## src/rtl/voice_pkg.sv

```systemverilog
// Shared types and defaults for the polyphonic voice allocator.
// Latency: n/a. This file holds only constants and types.
// Backpressure: n/a.
package voice_pkg;

  localparam int NVOICES_DFLT = 4;
  localparam int NOTE_W_DFLT  = 7;
  localparam int RANK_W       = $clog2(NVOICES_DFLT);

  // IDLE accepts events. STEAL_OFF is the cycle where the stolen voice's
  // gate_off is visible. STEAL_ON is the cycle where its gate_on is visible.
  typedef enum logic [1:0] {
    IDLE      = 2'd0,
    STEAL_OFF = 2'd1,
    STEAL_ON  = 2'd2
  } state_t;

endpackage

```

## src/rtl/voice_allocator_if.sv

```systemverilog
// Event handshake and per-voice output bundle between the MIDI parser and the voice channels.
// Latency: n/a (wires only).
// Backpressure: the event side is held by upstream until evt_ready is seen.
// Ports: note_on/note_off/note_num/note_vel/voice_idle flow into the allocator;
//        evt_ready/evt_drop/voice_note/voice_vel/gate_on/gate_off/voice_held flow out.
interface voice_allocator_if
  import voice_pkg::*;
#(
  parameter int NVOICES = NVOICES_DFLT,
  parameter int NOTE_W  = NOTE_W_DFLT
);
  logic                      note_on;
  logic                      note_off;
  logic [NOTE_W-1:0]         note_num;
  logic [NOTE_W-1:0]         note_vel;
  logic [NVOICES-1:0]        voice_idle;
  logic                      evt_ready;
  logic                      evt_drop;
  logic [NVOICES*NOTE_W-1:0] voice_note;
  logic [NVOICES*NOTE_W-1:0] voice_vel;
  logic [NVOICES-1:0]        gate_on;
  logic [NVOICES-1:0]        gate_off;
  logic [NVOICES-1:0]        voice_held;

  modport master (
    output note_on, note_off, note_num, note_vel, voice_idle,
    input  evt_ready, evt_drop, voice_note, voice_vel, gate_on, gate_off, voice_held
  );

  modport slave (
    input  note_on, note_off, note_num, note_vel, voice_idle,
    output evt_ready, evt_drop, voice_note, voice_vel, gate_on, gate_off, voice_held
  );
endinterface

```

## src/rtl/voice_pick.sv

```systemverilog
// Combinational voice selection: held-note match, free voice, and steal candidate.
// Latency: 0 cycles (purely combinational).
// Backpressure: none; the caller decides when the results are used.
// Ports: held, voice_idle, notes, ranks, note_num in; match_idx/vld, free_idx/vld, steal_idx out.
module voice_pick #(
  parameter int NVOICES = 4,
  parameter int NOTE_W  = 7,
  parameter int IDX_W   = $clog2(NVOICES)
) (
  input  logic [NVOICES-1:0]        held,
  input  logic [NVOICES-1:0]        voice_idle,
  input  logic [NVOICES*NOTE_W-1:0] notes,
  input  logic [NVOICES*IDX_W-1:0]  ranks,
  input  logic [NOTE_W-1:0]         note_num,
  output logic [IDX_W-1:0]          match_idx,
  output logic                      match_vld,
  output logic [IDX_W-1:0]          free_idx,
  output logic                      free_vld,
  output logic [IDX_W-1:0]          steal_idx
);

  logic             any_unheld;
  logic             found;
  logic [IDX_W-1:0] best;

  always_comb begin
    match_idx  = '0;
    match_vld  = 1'b0;
    free_idx   = '0;
    free_vld   = 1'b0;
    steal_idx  = '0;
    found      = 1'b0;
    best       = '0;
    any_unheld = ~&held;

    // Scan downwards so the lowest matching index is the one left standing.
    for (int i = NVOICES - 1; i >= 0; i--) begin
      if (held[i] && (notes[i*NOTE_W +: NOTE_W] == note_num)) begin
        match_vld = 1'b1;
        match_idx = IDX_W'(i);
      end
      if (!held[i] && voice_idle[i]) begin
        free_vld = 1'b1;
        free_idx = IDX_W'(i);
      end
    end

    // Oldest released voice if any exists, otherwise the oldest voice overall.
    // Ranks are a permutation, so there are never ties.
    for (int i = 0; i < NVOICES; i++) begin
      if ((!any_unheld || !held[i]) &&
          (!found || (ranks[i*IDX_W +: IDX_W] > best))) begin
        found     = 1'b1;
        best      = ranks[i*IDX_W +: IDX_W];
        steal_idx = IDX_W'(i);
      end
    end
  end

endmodule

```

## src/rtl/voice_allocator.sv

```systemverilog
// Polyphonic voice scheduler: assigns note events to voices and steals the oldest voice when none is free.
// Latency: pulses and register updates appear 1 clk after the accepting edge. A steal gives gate_off, then gate_on on the next ce edge.
// Backpressure: evt_ready drops for the two steal cycles. Upstream holds its request until accepted.
// Ports: clk, rst (sync, active high), ce (clock enable), bus (voice_allocator_if.slave).
module voice_allocator
  import voice_pkg::*;
#(
  parameter int NVOICES = NVOICES_DFLT,
  parameter int NOTE_W  = NOTE_W_DFLT
) (
  input  logic               clk,
  input  logic               rst,
  input  logic               ce,
  voice_allocator_if.slave   bus
);

  localparam int IDX_W = $clog2(NVOICES);

  state_t                    state, state_nxt;
  logic [NVOICES-1:0]        held;
  logic [NOTE_W-1:0]         note_r [NVOICES];
  logic [NOTE_W-1:0]         vel_r  [NVOICES];
  logic [IDX_W-1:0]          rank   [NVOICES];
  logic [IDX_W-1:0]          tgt;
  logic [NOTE_W-1:0]         tgt_note, tgt_vel;
  logic [NVOICES-1:0]        gate_on_r, gate_off_r;
  logic                      drop_r;

  logic [NVOICES*NOTE_W-1:0] notes_flat, vels_flat;
  logic [NVOICES*IDX_W-1:0]  ranks_flat;
  logic [IDX_W-1:0]          match_idx, free_idx, steal_idx;
  logic                      match_vld, free_vld;

  logic [NVOICES-1:0]        on_nxt, off_nxt, clr_held, set_held;
  logic                      drop_nxt, wr_en, promote, lat_tgt;
  logic [IDX_W-1:0]          wr_idx, promote_idx;
  logic [NOTE_W-1:0]         wr_note, wr_vel;

  always_comb begin
    for (int i = 0; i < NVOICES; i++) begin
      notes_flat[i*NOTE_W +: NOTE_W] = note_r[i];
      vels_flat[i*NOTE_W +: NOTE_W]  = vel_r[i];
      ranks_flat[i*IDX_W +: IDX_W]   = rank[i];
    end
  end

  voice_pick #(.NVOICES(NVOICES), .NOTE_W(NOTE_W), .IDX_W(IDX_W)) u_pick (
    .held       (held),
    .voice_idle (bus.voice_idle),
    .notes      (notes_flat),
    .ranks      (ranks_flat),
    .note_num   (bus.note_num),
    .match_idx  (match_idx),
    .match_vld  (match_vld),
    .free_idx   (free_idx),
    .free_vld   (free_vld),
    .steal_idx  (steal_idx)
  );

  always_ff @(posedge clk) begin
    if (rst)     state <= IDLE;
    else if (ce) state <= state_nxt;
  end

  // Next state plus the update to commit on the next ce edge. The steal's
  // gate_off is issued on the accepting edge, so it is visible while in
  // STEAL_OFF. The gate_on is issued on the STEAL_OFF edge.
  always_comb begin
    state_nxt   = state;
    on_nxt      = '0;
    off_nxt     = '0;
    clr_held    = '0;
    set_held    = '0;
    drop_nxt    = 1'b0;
    wr_en       = 1'b0;
    wr_idx      = tgt;
    wr_note     = tgt_note;
    wr_vel      = tgt_vel;
    promote     = 1'b0;
    promote_idx = tgt;
    lat_tgt     = 1'b0;
    case (state)
      IDLE: begin
        if (bus.note_off) begin
          if (match_vld) begin
            off_nxt[match_idx]  = 1'b1;
            clr_held[match_idx] = 1'b1;
          end
          drop_nxt = bus.note_on;
        end else if (bus.note_on) begin
          if (match_vld) begin
            on_nxt[match_idx] = 1'b1;
            wr_en   = 1'b1;
            wr_idx  = match_idx;
            wr_note = bus.note_num;
            wr_vel  = bus.note_vel;
          end else if (free_vld) begin
            on_nxt[free_idx]   = 1'b1;
            set_held[free_idx] = 1'b1;
            wr_en       = 1'b1;
            wr_idx      = free_idx;
            wr_note     = bus.note_num;
            wr_vel      = bus.note_vel;
            promote     = 1'b1;
            promote_idx = free_idx;
          end else begin
            lat_tgt             = 1'b1;
            off_nxt[steal_idx]  = 1'b1;
            clr_held[steal_idx] = 1'b1;
            state_nxt           = STEAL_OFF;
          end
        end
      end
      STEAL_OFF: begin
        on_nxt[tgt]   = 1'b1;
        set_held[tgt] = 1'b1;
        wr_en         = 1'b1;
        promote       = 1'b1;
        state_nxt     = STEAL_ON;
      end
      STEAL_ON: state_nxt = IDLE;
      default:  state_nxt = IDLE;
    endcase
  end

  always_ff @(posedge clk) begin
    if (rst) begin
      held       <= '0;
      gate_on_r  <= '0;
      gate_off_r <= '0;
      drop_r     <= 1'b0;
      tgt        <= '0;
      tgt_note   <= '0;
      tgt_vel    <= '0;
      for (int i = 0; i < NVOICES; i++) begin
        note_r[i] <= '0;
        vel_r[i]  <= '0;
        rank[i]   <= IDX_W'(i);
      end
    end else begin
      // Pulses are rebuilt every clk, so a ce=0 cycle always shows zeros.
      gate_on_r  <= ce ? on_nxt   : '0;
      gate_off_r <= ce ? off_nxt  : '0;
      drop_r     <= ce & drop_nxt;
      if (ce) begin
        held <= (held & ~clr_held) | set_held;
        if (wr_en) begin
          note_r[wr_idx] <= wr_note;
          vel_r[wr_idx]  <= wr_vel;
        end
        if (lat_tgt) begin
          tgt      <= steal_idx;
          tgt_note <= bus.note_num;
          tgt_vel  <= bus.note_vel;
        end
        if (promote) begin
          for (int i = 0; i < NVOICES; i++) begin
            if (rank[i] < rank[promote_idx]) rank[i] <= rank[i] + 1'b1;
          end
          rank[promote_idx] <= '0;
        end
      end
    end
  end

  assign bus.evt_ready  = (state == IDLE);
  assign bus.evt_drop   = drop_r;
  assign bus.gate_on    = gate_on_r;
  assign bus.gate_off   = gate_off_r;
  assign bus.voice_held = held;
  assign bus.voice_note = notes_flat;
  assign bus.voice_vel  = vels_flat;

endmodule
```

## src/flat_wrapper.sv

```systemverilog
// flat-port wrapper written by rule: the top's interface ports become plain ports
module voice_allocator_flat import voice_pkg::*;
#(
  parameter int NVOICES = NVOICES_DFLT,
  parameter int NOTE_W  = NOTE_W_DFLT
)
  (clk, rst, ce, bus_note_on, bus_note_off, bus_note_num, bus_note_vel, bus_voice_idle, bus_evt_ready, bus_evt_drop, bus_voice_note, bus_voice_vel, bus_gate_on, bus_gate_off, bus_voice_held);
  voice_allocator_if #(.NVOICES(NVOICES), .NOTE_W(NOTE_W)) bus_i ();
  input  logic clk;
  input  logic rst;
  input  logic ce;
  input wire logic [$bits(bus_i.note_on)-1:0] bus_note_on;
  input wire logic [$bits(bus_i.note_off)-1:0] bus_note_off;
  input wire logic [$bits(bus_i.note_num)-1:0] bus_note_num;
  input wire logic [$bits(bus_i.note_vel)-1:0] bus_note_vel;
  input wire logic [$bits(bus_i.voice_idle)-1:0] bus_voice_idle;
  output wire logic [$bits(bus_i.evt_ready)-1:0] bus_evt_ready;
  output wire logic [$bits(bus_i.evt_drop)-1:0] bus_evt_drop;
  output wire logic [$bits(bus_i.voice_note)-1:0] bus_voice_note;
  output wire logic [$bits(bus_i.voice_vel)-1:0] bus_voice_vel;
  output wire logic [$bits(bus_i.gate_on)-1:0] bus_gate_on;
  output wire logic [$bits(bus_i.gate_off)-1:0] bus_gate_off;
  output wire logic [$bits(bus_i.voice_held)-1:0] bus_voice_held;
  assign bus_i.note_on = bus_note_on;
  assign bus_i.note_off = bus_note_off;
  assign bus_i.note_num = bus_note_num;
  assign bus_i.note_vel = bus_note_vel;
  assign bus_i.voice_idle = bus_voice_idle;
  assign bus_evt_ready = bus_i.evt_ready;
  assign bus_evt_drop = bus_i.evt_drop;
  assign bus_voice_note = bus_i.voice_note;
  assign bus_voice_vel = bus_i.voice_vel;
  assign bus_gate_on = bus_i.gate_on;
  assign bus_gate_off = bus_i.gate_off;
  assign bus_voice_held = bus_i.voice_held;
  voice_allocator #(.NVOICES(NVOICES), .NOTE_W(NOTE_W)) u_core (.clk(clk), .rst(rst), .ce(ce), .bus(bus_i));
endmodule
```

## config.mk

```make
export PLATFORM = ihp-sg13g2
export DESIGN_NAME = voice_allocator_flat
export DESIGN_NICKNAME = d
export VERILOG_FILES = /design/src/rtl/voice_pkg.sv /design/src/rtl/voice_allocator_if.sv /design/src/rtl/voice_pick.sv /design/src/rtl/voice_allocator.sv /design/src/flat_wrapper.sv
export SDC_FILE = /design/constraint.sdc
export NUM_CORES = 1
export LEC_CHECK = 0
export BUFFER_PORTS_ARGS = -buffer_cell sg13g2_buf_2
export CORE_MARGIN = 24
export CORE_UTILIZATION = 62
export DETAILED_ROUTE_END_ITERATION = 16
export GPL_TIMING_DRIVEN = 0
export PLACE_DENSITY_LB_ADDON = 0.3
export SYNTH_ARGS = -nofsm -noshare
export SYNTH_HDL_FRONTEND = slang
export SYNTH_HIERARCHICAL = 1
export SYNTH_SLANG_ARGS = --single-unit
```

## constraint.sdc

```tcl
create_clock -name clk -period 3.5 [get_ports clk]
set_input_delay 0 -clock clk [delete_from_list [all_inputs] [get_ports clk]]
set_output_delay 0 -clock clk [all_outputs]
set_load 0.1 [all_outputs]
```

Yosys cells after proc, flatten, opt, wreduce, memory -nomap -nowiden --
Memory sizes are Yosys's and may differ from the RTL's. Index checks and enable logic that the tools add are counted.
Word-level totals: register bits 31, bits in latches 0, memory bits (writable) 64, memory bits (read-only) 0, bits of input ports 23, output and inout port bits 70, logic and storage cells 212, memories 3
Memory list:
- u_core.note_r | depth 4, bits a word 7, read ports 4, clocked after memory_dff 0, wr ports 4, line voice_allocator.sv:21 | logic [NOTE_W-1:0] note_r [NVOICES];
- u_core.vel_r | depth 4, bits a word 7, read ports 4, clocked after memory_dff 0, wr ports 4, line voice_allocator.sv:22 | logic [NOTE_W-1:0] vel_r [NVOICES];
- u_core.rank | depth 4, bits a word 2, read ports 5, clocked after memory_dff 0, wr ports 5, line voice_allocator.sv:23 | logic [IDX_W-1:0] rank [NVOICES];
Operators by class: add/subtract/negate cells 4, multiply operators 0, div/mod/pow operators 0, $lt $le $gt $ge 15, eq/ne operators 9, shifts and indexed selects 0, muxes and demuxes 128, bitwise gates (word level) 9, reductions and logical operators 36
Operators by type and width (count):
- 7-bit two-way mux | 12
- 2-bit two-way mux | 32
- 1-bit two-way mux | 62
- 4-bit two-way mux | 13
- 7-bit equality test | 4
- 4-bit one-hot mux with 2 select lines | 2
- 1-bit logical AND | 15
- 7-bit OR reduction | 2
- 2-bit by 3-bit < comparator with 1-bit output, second input constant | 4
- 2-bit by 1-bit adder with 2-bit output, second input constant | 4
- 1-bit demux with 2-bit select | 4
- 2-bit by 1-bit greater-or-equal comparator with 1-bit output, second input constant | 4
- 2-bit < comparator | 4
- 2-bit != test, second input constant | 4
- 1-bit zero test | 7
- 1-bit logical OR | 7
- 2-bit greater-than comparator | 3
- 5-bit AND reduction | 1
- 4-bit bitwise AND | 1
- 4-bit inverter | 1
- 1-bit OR | 4
- 4-bit OR | 1
- 1-bit one-hot mux with 2 select lines | 2
- 2-bit one-hot mux with 2 select lines | 1
- other kinds (7) | 7

Logic depth before layout (Yosys ltp) --
Gate-level depths: netlist (run 1).
depth after elaboration 27, gate-level depth with buffers 16, gate-level depth less buffers 12

Cells and area by module --
Netlist (run 1), hierarchy kept.
By module, submodules not included:
- voice_allocator | times used 1, cells an instance 436, area each 8527.4 um2, seq. area each 4653.9 um2
- voice_pick | times used 1, cells an instance 131, area each 1409.6 um2, seq. area each 0.0 um2

Worst setup path after synthesis (run 1) --
Ideal clock, no wire load.
path type reg-to-reg, start reg u_core.held[2] (netlist: u_core/bus.voice_held[2]), end mem u_core/rank[1][0] (netlist name), setup time 0.138 ns, arrival 2.123 ns, required time 3.362 ns, slack 1.239 ns, cell stages (with the launch flop) 17, clock period less this slack 2.261 ns, path through dfrbpq_1 > buf_8 > inv_1 > nor4_1 > nand2_1 > nand2b_1 > or2_1 > nor2b_1 > nand3_1 > buf_4 > mux2_1 > buf_4 > mux4_1 > and2_1 > buf_4 > o21ai_1 > a221oi_1
RTL lines:
- start, declared | line voice_allocator.sv:20 | logic [NVOICES-1:0] held;
- start signal, assigned | line voice_allocator.sv:146 | held <= (held & ~clr_held) | set_held;
- end, declared | line voice_allocator.sv:23

==> reports/results.txt, run 1 <==
The number of input and output port buffers inserted was 90. The first TritonRoute pass finished after 5 iterations. Dividing the synthesized area by the synthesized cell count gives 17.53 um^2.

For the worst-case clock buffer depth, the log shows 2. Clock-pin slew was measured on the worst setup and hold paths at 0.04 ns. STA classifies the critical path endpoint as a register. CTS built an H-tree with a depth of 4. The tools report the final number of hold-violating endpoints as 0. For the worst setup path, the data required time is 3.72 ns. Measured in cells, the most critical reg-to-reg path has a length of 17. In this run, CTS created clock tree buffers numbering 17. The number of antenna diodes in the final layout is 0. The largest area contributor in the synthesized netlist was sg13g2_dfrbpq_1. The tree is rooted in a sg13g2_buf_4. The pin count of the biggest net entering global routing was 17. The number of gates resized after CTS was 0. TritonCTS built the clock tree. The start point of the worst min-delay path was bus_voice_idle[2]. Max-cap violations in this run came to 0. The synthesized netlist devotes 8.322% of its cell area to compound gates.

The number of storage elements in the synthesis netlist is 95. Most used flip-flop cell after synthesis: sg13g2_dfrbpq_1. The XOR/XNOR share of the synthesized area is 4.090%, and the number of distinct library cells after synthesis is 37. During synthesis, Yosys emitted a total of 5 warnings. For this run the aggregate overflow at the end of global routing stands at 0. The mapped netlist covers 0.009937 mm^2. Switching component of the power: 389.5 uW.

The clock drives 95 sinks. The total detailed-routing wirelength came out at 23,160 um. STA classifies the critical path startpoint as a register.

The logs give 0.01164 mm^2 for the total placed instance area and 93 for the total I/O pin count. The switching share of total power is 17.05%, and the biggest cell delay along the critical path is 0.26 ns. Once detail routing completed, the nets flagged for antenna violations numbered 0. The floorplan step defined a die boundary enclosing 0.03049 mm^2. Setup repair after global routing left no endpoint under its margin. In the final layout, the multi-input gates occupy 0.004697 mm^2. The overall track demand over capacity in global routing is 10.43%. Master of the slowest instance on the critical path: sg13g2_nor3_2.

The post-route minimum period came out at 2.734 ns. The layout-stage area growth over the synthesis result was 24.41%. The measured slew at the worst slew-check pin is 0.3053 ns, and the clock group share of total power is 27.1%. The maximum clock skew at final layout came out at 0.006322 ns. The critical path class was reg -> reg. The share of synthesized area spent on multiplexers was 14.28%; the starting DRC count in detailed routing was 345. After routing the design area is 0.01236 mm^2.

Counting stages on the worst path, the most repeated cell is sg13g2_buf_8. The run gives 0 as the inserted tap cell count. Buffering stage count on the worst path with inverters included: 7. The count of pins over their slew limit was 0; the initial antenna violation count was 0. Detailed routing inserted a total of 4,914 vias. Ranked by instance count, the synthesized netlist is headed by 95 x sg13g2_dfrbpq_1, 76 x sg13g2_nor2b_1, 74 x sg13g2_mux2_1.

The path with the worst hold slack has its endpoint at u_core/bus.gate_on[3]. Counting instances, the worst hold path has a depth of 6. The clock reaches the later pin of the worst-skew pair after 0.34 ns. The effective utilization at floorplan is 65.08%. The number of max-fanout violations in the final report is 1, and the worst setup slack for register-to-register paths is 0.77 ns.

The region available for standard cell placement spans 0.01527 mm^2. The run finished, with violations left. The tools report the estimated wirelength of the detail-placed design as 18,240 um. The x dimension of the die was 174.6 um. The cell area power density was 184.7 mW/mm^2; the largest fanout of any net on the critical path was 8. The share of Yosys cell area claimed by the top area cell type came out at 46.83%. The synthesized netlist devotes 20.58% of its cell area to simple gates.

Combinational logic burns 8.2% of the power. The final reports fail on fanout limit. Derived from the worst setup path, the maximum achievable clock frequency is 365.8 MHz.

The startpoint identified for the worst register-to-register timing path is u_core/bus.voice_held[2]. Total leakage power: 262.8 nW. Across the VDD grid, the largest voltage drop is 2678 uV. The capture point of the worst reg-to-reg path was u_core/note_r[3][4].

The worst pin sits at a relative slew slack of 87.83%. For the wire length of the first global-routing pass, the log shows 36,150 um. After detailed routing, the number of vias per cell comes to 6.015.

After detailed routing, the average wire length per cell comes to 28.35 um. Of the cells placed in the final design, the portion with a size suffix greater than 1 is 16.89%. Walking the worst path, the cells encountered are buf_8 > buf_1 > inv_1 > nor4_1 > nand2_1 > nand2b_1 > or2_1 > nor2_1 > nor2_2 > buf_8 > o21ai_1 > buf_4 > nor2b_1 > nor3_2 > buf_8 > buf_1 > mux2_1.

By area, the combinational part of the netlist is dominated by simple AND/OR/NAND/NOR gates. The logs give 841 for the number of nets in the layout and 0.004654 mm^2 for the area taken by flip-flops and latches. The number of global-route vias before repair came out at 4,976. The floorplan die height is 174.6 um, and the number of fill cells in the layout is 622. The logs give 0 for the count of final setup violators and 0 for the remaining design rule violation count. The final critical path takes up 78.12% of the cycle.

The worst hold path belongs to the class in -> reg. Synthesis produced a netlist whose cell count is 567. Ranked by total cell area, the synthesized netlist is headed by sg13g2_dfrbpq_1 47%, sg13g2_mux2_1 14%, sg13g2_nor2b_1 6.9%, sg13g2_nand2_1 4.1%, sg13g2_a21oi_1 3.4%. The initialized floorplan defines 32 standard-cell rows. The most numerous cell in the Yosys netlist was sg13g2_dfrbpq_1. Cell family with the largest share of critical-path delay: simple AND/OR/NAND/NOR gates. The logs give 2.95 ns for the data arrival time of the critical path and 0 ns for the total negative setup slack. For this run, the register share of the synthesized area comes to 46.83%. The part of the total power dissipated in sequential elements is 64.6%, and the internal power component is 1.894 mW. The tools report the final weighted congestion of routability-driven global placement as 0.5263.
sequential cells by signal, summed over array words and instances (netlist names), 4 cells and up:
name and flops:
u_core/rank 8, u_core/bus.gate_off 4, u_core/bus.voice_held 4, u_core/note_r 28, u_core/vel_r 28, u_core/bus.gate_on 4, u_core/tgt_note 7, u_core/tgt_vel 7
repair_timing:
item	CTS	global route
setup buffers	0	0
hold buffers	20	0
hold endpoints to repair	20	0
how the worst max path moves through the flow:
stage / start / endpoint / slack [ns] / cells after the start
after floorplan: u_core/bus.voice_held[2] / u_core/rank[1][0] / 1.24 / 16
after global placement: u_core/bus.voice_held[2] / u_core/note_r[3][2] / 1.37 / 15
after detailed placement: u_core/bus.voice_held[2] / u_core/note_r[3][3] / 0.80 / 17
after CTS: u_core/bus.voice_held[2] / u_core/vel_r[3][6] / 0.78 / 17
after global routing: u_core/bus.voice_held[2] / u_core/note_r[3][0] / 0.50 / 17
final: u_core/bus.voice_held[2] / u_core/note_r[3][4] / 0.77 / 17
metrics by stage:
stage | utilization (%) | power (mW) | setup slack [ns] | instances | hold WS (ns)
2_1_floorplan | - | 1.613 | 1.239 | 661 | 0.08436
3_3_place_gp | 74.89 | 1.652 | 1.366 | 751 | 0.1723
3_5_place_dp | 76.22 | 1.662 | 0.8027 | 779 | 0.1737
4_1_cts | 80.96 | 2.287 | 0.7758 | 817 | 0.1492
5_1_grt | 80.96 | 2.349 | 0.4980 | 817 | 0.2089
6_report | 80.96 | 2.284 | 0.7659 | 817 | 0.1668
placed cells by master, fill, tap and decap left out, types with 4 or more instances in the layout:
cell	n
sg13g2_a21o_1	6
sg13g2_a21oi_1	37
sg13g2_a221oi_1	10
sg13g2_a22oi_1	11
sg13g2_and2_1	5
sg13g2_buf_1	42
sg13g2_buf_2	91
sg13g2_buf_4	6
sg13g2_buf_8	25
sg13g2_dfrbpq_1	95
sg13g2_dlygate4sd3_1	20
sg13g2_inv_1	25
sg13g2_mux2_1	74
sg13g2_nand2_1	56
sg13g2_nand2b_1	11
sg13g2_nand3_1	6
sg13g2_nand4_1	9
sg13g2_nor2_1	32
sg13g2_nor2_2	4
sg13g2_nor2b_1	76
sg13g2_nor3_1	8
sg13g2_o21ai_1	15
sg13g2_or2_1	7
sg13g2_tiehi	95
sg13g2_xnor2_1	21
sg13g2_xor2_1	7
power by group through the flow:
stage,Clock (mW),Combinational (mW),Sequential [mW]
6_report,0.620,0.188,1.48
5_1_grt,0.672,0.202,1.48
4_1_cts,0.628,0.184,1.48
3_5_place_dp,0,0.169,1.49
3_3_place_gp,0,0.159,1.49
2_1_floorplan,0,0.0962,1.52
worst min-delay path: cells and delay by family:
family / cells / cell delay [ns]
AOI/OAI and AO/OA: 2 / 0.21
buffers and inverters: 1 / 0.06
and+or+nand+nor: 3 / 0.19
logic make-up (layout without fill, tap and decap cells):
kind of cell	Yosys count	after routing
buffers and inverters	55	211
other	1	95
AOI/OAI and AO/OA	80	80
and+or+nand+nor	232	232
muxes	76	76
xor gates and xnor gates	28	28
DFF	95	95
area by class of cell:
| type | instances | share of cell area [%] |
|---|---|---|
| Clock buffer | 17 | 3.170 |
| Buffer | 30 | 3.566 |
| Multi-Input combinational cell | 416 | 38.00 |
| Timing Repair Buffer | 138 | 10.89 |
| Inverter | 25 | 1.115 |
| Sequential cell | 95 | 37.64 |
| Clock inverter | 1 | 0.04403 |
| Tie cell | 95 | 5.577 |
layer usage:
layer	GRT usage (%)	up-vias	routed length [um]
Metal1	-	2413	-
Metal2	27.04	2258	11930
Metal3	15.46	239	9688
Metal4	0.5649	4	1505
Metal5	0	-	29
Note: power is estimated with default switching activity, not from simulation.
==> run 2: changes to the inputs <==
CORE_UTILIZATION = 52   (was 62)
clock period = 2.3 ns   (was 3.5 ns; I/O delays follow)
==> reports/results.txt, run 2 (synthesis results as in run 1) <==
In this run the critical register-to-register path is captured at u_core/rank[1][0]. The global routing Metal2 resource utilization was 23.39% (-3.6 points); the peak ir drop on the vdd network was 7088 uV (+160%). The number of cells on the worst reg-to-reg path is 18 (+1), and the wire length of the first global-routing pass is 35,060 um (-3.0%). The tools report the initial antenna violation count as 0 (unchanged). For the inserted tap cell count, the log shows 0 (unchanged).

Master cell of the clock root buffer: sg13g2_buf_4. The cell family with the largest share of critical-path delay is buffers and inverters. The cell area power density works out to 279.5 mW/mm^2 (+51%). For the area of the placeable core, the log shows 0.01829 mm^2 (+20%). The layer flagged by global routing as most heavily used is Metal2.

The final weighted congestion of routability-driven global placement was 0.5094 (-3.2%). The remaining global-route overflow came out at 0 (unchanged). The nature of the critical path startpoint is a register. The run gives 1 (unchanged) as the number of max-fanout violations in the final report. Setup repair after global routing left no endpoint under its margin.

Final number of hold-violating endpoints: 0 (unchanged). The most common cell type on the critical path was sg13g2_buf_4. The remaining design rule violation count is 0 (unchanged), and the count of final setup violators is 0 (unchanged). The buffering stage count on the worst path with inverters included was 7 (unchanged).

Worst-case clock buffer depth: 2 (unchanged). Metal4 track utilization from global routing: 0.3396% (-0.23 points). The largest registers in the layout are u_core/note_r x28, u_core/vel_r x28, u_core/rank x8. The average wire length per cell after detail routing was 28.19 um (-0.55%); the number of placement rows was 35 (+9.4%). The measured slew at the worst slew-check pin was 0.2703 ns (-0.03501 ns). For the starting DRC count in detailed routing, the log shows 265 (-23%). The run gives 18,520 um (+1.5%) as the estimated wirelength of the detail-placed design. The logs give 458.5 MHz (+25%) for the timing-limited maximum frequency and 3.479 mW (+52%) for the total power consumption of the routed design. The tools report the overall track demand over capacity in global routing as 9.163% (-1.3 points).

The critical path startpoint was u_core/bus.voice_held[2]. The biggest cell delay along the critical path was 0.22 ns (-0.04 ns); the required time at the worst-slack endpoint was 2.50 ns (-1.22 ns). The overall die area came out at 0.03469 mm^2 (+14%). The worst slew slack as a fraction of its limit was 89.22% (+1.4 points). The layout-stage area growth over the synthesis result is 25.27%. In the layout the commonest cells are 95 x sg13g2_buf_2, 95 x sg13g2_tiehi, 94 x sg13g2_dfrbpq_1. The x dimension of the die was 186.2 um (+6.7%). The tools report the max-cap check violation count as 0 (unchanged).

The slowest stage of the critical path is the sg13g2_mux4_1 cell. The CTS sink count is 95 (unchanged). The number of vias per cell came out at 5.765 (-4.1%). The logs give 846 (+0.59%) for the number of nets in the layout and 0.12 ns (-0.65 ns) for the worst setup slack for register-to-register paths.

The tools report the critical path capture point as u_core/rank[1][0]. The tools report the type of destination of the critical path as a register. The total detailed-routing wirelength came out at 23,170 um (about the same). Total I/O pin count: 93 (unchanged). The effective utilization at floorplan is 54.34% (-11 points). The number of input and output port buffers inserted is 90 (unchanged).

The floorplan die height was 186.2 um (+6.7%); the H-tree depth was 4 (unchanged). The run gives 4,739 (-3.6%) as the via count. The count of pins over their slew limit was 0 (unchanged). The run gives 2.38 ns (-0.57 ns) as the data arrival time of the critical path. The total CTS buffers is 17 (unchanged). The pin count of the biggest net entering global routing is 17 (unchanged). The tools report the worst hold slack as 0.03132 ns (-0.1355 ns). Clock network latency to the later pin of the worst-skew pair: 0.34 ns (about the same). The type of the tightest min-delay check was in -> reg.

The number of global-route vias before repair came out at 4,807 (-3.4%). The final period utilization came out at 94.83% (+17 points). The largest fanout of any net on the critical path is 8 (unchanged).

The signal on the critical path passes through buf_8 > buf_4 > inv_2 > nor4_2 > nand2_1 > nand2b_1 > or2_1 > nor2b_1 > nand3_1 > buf_4 > mux2_1 > buf_4 > mux4_1 > and2_1 > buf_4 > buf_4 > o21ai_1 > a221oi_1. Maximum clock skew at final layout: 0.006945 ns (+0.0006235 ns). The tools report the remaining antenna violation count as 0 (unchanged). The run finished, with violations left. The checks that failed: fanout limit.

The critical path class is reg -> reg. The startpoint identified for the worst register-to-register timing path is u_core/bus.voice_held[2]. The clock edge transition at the registers on the reported setup and hold paths is 0.04 ns (about the same), and the length of the first detailed-routing pass in iterations is 5 (unchanged).

The post-route minimum period was 2.181 ns (-0.5531 ns). TritonCTS built the clock tree. The critical path depth is 18 (+1), and the number of diodes is 0 (unchanged). The fraction of Metal3 tracks used by global routing is 14.02% (-1.4 points), and the share of post-route cells with drive strength above 1 is 18.37% (+1.5 points). For the total leakage power, the log shows 442.4 nW (+68%).
## run 2: cell types whose count changed in the layout (fill, tap and decap cells not counted), moves of 2 or more
cell	delta
sg13g2_nor2b_1	-2
sg13g2_nor2b_2	+2
sg13g2_buf_2	+4
sg13g2_nor4_1	-2
sg13g2_buf_4	+2
sg13g2_nor4_2	+2
## run 2: final cells by class
cell class              count  area (um^2)
clock inverters             1        5.443
repair buffers            143         1395
inverters                  25        139.7
multi-input cells         416         4730
flip-flops and latches     95         4656
plain buffers              30        440.9
tie cells                  95        689.5
clock buffers              17        391.9
fillers                   879         5841
## run 2: worst min-delay path by stage
stage / end / cells past startpoint / slack [ns] / start
floorplan: u_core/bus.evt_drop / 2 / 0.08 / bus_note_off
global placement: u_core/bus.evt_drop / 3 / 0.16 / bus_note_on
detailed placement: u_core/bus.evt_drop / 3 / 0.17 / bus_note_on
CTS: u_core/bus.gate_off[2] / 5 / 0.01 / bus_note_off
global route: u_core/bus.gate_off[2] / 5 / 0.03 / bus_note_off
finish: u_core/bus.gate_off[2] / 5 / 0.03 / bus_note_off
## run 2: worst min-delay path, delay by kind of cell
kind            cells  cell delay [ns]
buf+inv             1             0.08
simple gates        3             0.15
compound gates      1             0.09
## run 2: per-stage QoR
step | setup slack, ns | setup TNS, ns | utilization (%) | area (um^2) | instances
finish | 0.1190 | 0 | 68.07 | 12450 | 822
global route | 0.004923 | 0 | 68.07 | 12450 | 822
CTS | 0.02151 | 0 | 67.79 | 12400 | 820
detailed placement | -0.3846 | -10.26 | 63.64 | 11640 | 779
global placement | 0.09539 | 0 | 62.53 | 11440 | 751
floorplan | 0.03870 | 0 | - | 10620 | 661
## run 2: layer usage
| metal | vias to the layer above | routed length (um) | share of wire [%] |
|---|---|---|---|
| Metal3 | 150 | 9915 | 43 |
| Metal5 | - | 0 | 0 |
| Metal1 | 2420 | - | - |
| Metal4 | 0 | 973 | 4.2 |
| Metal2 | 2169 | 12280 | 53 |
## run 2: repair_timing
action                                 CTS  global route
setup buffers                            4             2
pin swaps                                4             4
setup endpoints to repair               45            40
hold buffers                            19             0
endpoints found under the hold margin   19             0
resized for setup                        7             8
## run 2: where the power goes
group          switching, mW  total, mW  internal, mW
clock network          0.419      0.945         0.526
registers            0.00648       2.25          2.24
logic                  0.170      0.287         0.117
total                  0.595       3.48          2.88
==> run 3: changes to the inputs <==
CORE_UTILIZATION = 23   (was 52)
==> reports/results.txt, run 3 (synthesis results as in run 1) <==
The logs give 17 (unchanged) for the pin count of the biggest net entering global routing and 2.47 ns (-0.03 ns) for the required time at the worst-slack endpoint. The remaining global-route overflow came out at 0 (unchanged). The number of cells on the worst reg-to-reg path is 18 (unchanged). For the overall track demand over capacity in global routing, the log shows 5.260% (-3.9 points). The total negative setup slack is 0 ns (unchanged), and the average wire length per cell after detail routing is 31.27 um (+11%). The CTS sink count was 95 (unchanged); the total detailed-routing wirelength was 25,740 um (+11%). The cell area power density is 319.2 mW/mm^2 (+14%). By startpoint and endpoint, the worst setup path is classified as in -> reg. The total placed instance area is 0.01164 mm^2 (unchanged), and the total CTS buffers is 17 (unchanged).

Number of vias per cell: 5.615 (-2.6%). Setup repair after global routing left no endpoint under its margin. The run gives 0 (unchanged) as the final number of hold-violating endpoints. The floorplan die height is 255.9 um (+37%), and the remaining antenna violation count is 0 (unchanged). The final period utilization is 92.71% (-2.1 points).

STA classifies the critical path startpoint as an input pin. The run gives 93 (unchanged) as the total I/O pin count. The tools report the total area of multi-input combinational cells as 0.004732 mm^2 (about the same). The tools report the endpoint with the worst hold slack as u_core/bus.gate_off[3]. Clock edge transition at the registers on the reported setup and hold paths: 0.03 ns (about the same). The startpoint identified for the worst hold timing path is bus_note_off.

The launch instance of the worst register-to-register path is u_core/bus.voice_held[2]. The final reports fail on fanout limit. The worst hold path belongs to the class in -> reg. The number of input and output port buffers inserted was 90 (unchanged); the wire length of the first global-routing pass was 37,370 um (+6.6%). The cell count of the worst hold path is 4 (-1), and the number of nets in the layout is 847 (+0.12%). The logs give 0.30 ns (-0.04 ns) for the clock network latency to the later pin of the worst-skew pair and 0.01284 mm^2 (+3.2%) for the finished layout cell area. In the layout the commonest cells are 95 x sg13g2_buf_2, 95 x sg13g2_tiehi, 91 x sg13g2_dfrbpq_1.

The tools report the area taken by flip-flops and latches as 0.004661 mm^2 (+0.12%). The total leakage power came out at 1908 nW (+330%). The most critical setup path has its startpoint at bus_note_num[6].

The overall die area is 0.06546 mm^2 (+89%), and the count of pins over their slew limit is 0 (unchanged). The final weighted congestion of routability-driven global placement is 0.5109 (+0.29%). The maximum clock skew at final layout was 0.005665 ns (-0.001280 ns); the length of the first detailed-routing pass in iterations was 4 (-1). The peak ir drop on the vdd network is 6630 uV (-6.5%). The type of destination of the critical path was a register.

The run gives 4,621 (-2.5%) as the via count. Remaining design rule violation count: 0 (unchanged). The x dimension of the die was 255.9 um (+37%).

The post-route minimum period is 2.132 ns (-0.04866 ns), and the fraction of the core area covered by cells at the end of the flow is 30.28% (-38 points). The count of final setup violators is 0 (unchanged). The worst-case clock buffer depth is 2 (unchanged). The largest fanout of any net on the critical path is 8 (unchanged). TritonCTS built the clock tree. For the initial antenna violation count, the log shows 0 (unchanged). The flow ran to the end, but the final reports show violations. The H-tree depth is 4 (unchanged), and the number of placement rows is 54 (+54%). The logs give 1 (unchanged) for the number of max-fanout violations in the final report and 2.30 ns (-0.08 ns) for the data arrival time of the critical path. The run gives 469.0 MHz (+2.3%) as the timing-limited maximum frequency. The logs give 20,570 um (+11%) for the estimated wirelength of the detail-placed design and 23.42% (-31 points) for the effective utilization at floorplan.

Worst slew slack as a fraction of its limit: 89.25% (about the same). Clock tree synthesis selected as its root buffer the cell sg13g2_buf_8. The inserted tap cell count is 0 (unchanged), and the number of fill cells in the layout is 2,875 (+230%). The number of global-route vias before repair was 4,787 (-0.42%); the measured slew at the worst slew-check pin was 0.2695 ns (-0.0007544 ns).

The largest registers in the layout are u_core/note_r x28, u_core/vel_r x28, u_core/rank x8. The area of the placeable core came out at 0.04242 mm^2 (+130%). The worst setup slack for register-to-register paths was 0.17 ns (+0.05 ns).

The number of diodes was 0 (unchanged); the layout-stage area growth over the synthesis result was 29.25%. The tools report the capture point of the worst reg-to-reg path as u_core/rank[1][0]. The max-cap check violation count is 0 (unchanged), and the share of post-route cells with drive strength above 1 is 19.32% (+0.95 points). The starting DRC count in detailed routing is 232 (-12%).
## run 3: how the worst max path moves through the flow
stage | end | slack, ns | cells past startpoint
2_1_floorplan | u_core/rank[1][0] | 0.04 | 16
4_1_cts | u_core/rank[1][0] | 0.02 | 18
6_report | u_core/rank[1][0] | 0.17 | 18
3_5_place_dp | u_core/note_r[3][5] | -0.54 | 17
5_1_grt | u_core/rank[1][0] | 0.00002 | 18
3_3_place_gp | u_core/vel_r[3][5] | -0.03 | 15
## run 3: critical path, stage by stage
cell and delay [ns]:
sg13g2_dlygate4sd3_1 0.37, sg13g2_buf_2 0.14, sg13g2_xnor2_1 0.14, sg13g2_nand4_1 0.13
sg13g2_nor2_1 0.13, sg13g2_or2_1 0.12, sg13g2_or2_2 0.11, sg13g2_nor2b_1 0.05
sg13g2_nand3_1 0.05, sg13g2_buf_4 0.11, sg13g2_mux2_1 0.16, sg13g2_buf_4 0.10
sg13g2_mux4_1 0.22, sg13g2_and2_1 0.10, sg13g2_buf_4 0.09, sg13g2_buf_4 0.11
sg13g2_o21ai_1 0.05, sg13g2_a221oi_1 0.12
## run 3: metrics by stage
step	total power, mW	std cells	setup slack [ns]	hold WS, ns
floorplan	2.454	661	0.03870	0.08436
global placement	2.530	751	-0.02688	0.1817
detailed placement	2.539	779	-0.5390	0.1796
CTS	4.124	823	0.02091	0.02192
global route	4.211	823	0.00001732	0.02613
finish	4.100	823	0.1677	0.02727
## run 3: power by group
part           switching (mW)  internal, mW
combinational           0.172         0.118
clock                   0.514          1.04
sequential            0.00627          2.24
total                   0.692          3.41
## run 3: timing repair
item / in CTS / in global routing
hold buffers: 18 / 0
endpoints found under the setup margin: 75 / 58
setup buffers: 8 / 0
endpoints found under the hold margin: 16 / 0
resized for setup: 12 / 15
pin swaps: 4 / 5
## run 3: metal layers
layer / routed length, um / global-route usage [%]
Metal2: 13380 / 12.93
Metal3: 11660 / 8.551
Metal4: 701 / 0
Metal5: 0 / 0
## run 3: layout make-up
class / count / share of cell area [%]
plain buffers: 30 / 3.433
clock buffers: 17 / 5.834
clock inverters: 1 / 0.04238
inverters: 25 / 1.116
multi-input cells: 416 / 36.84
flip-flops and latches: 95 / 36.29
tie cells: 95 / 5.368
repair buffers: 144 / 11.08
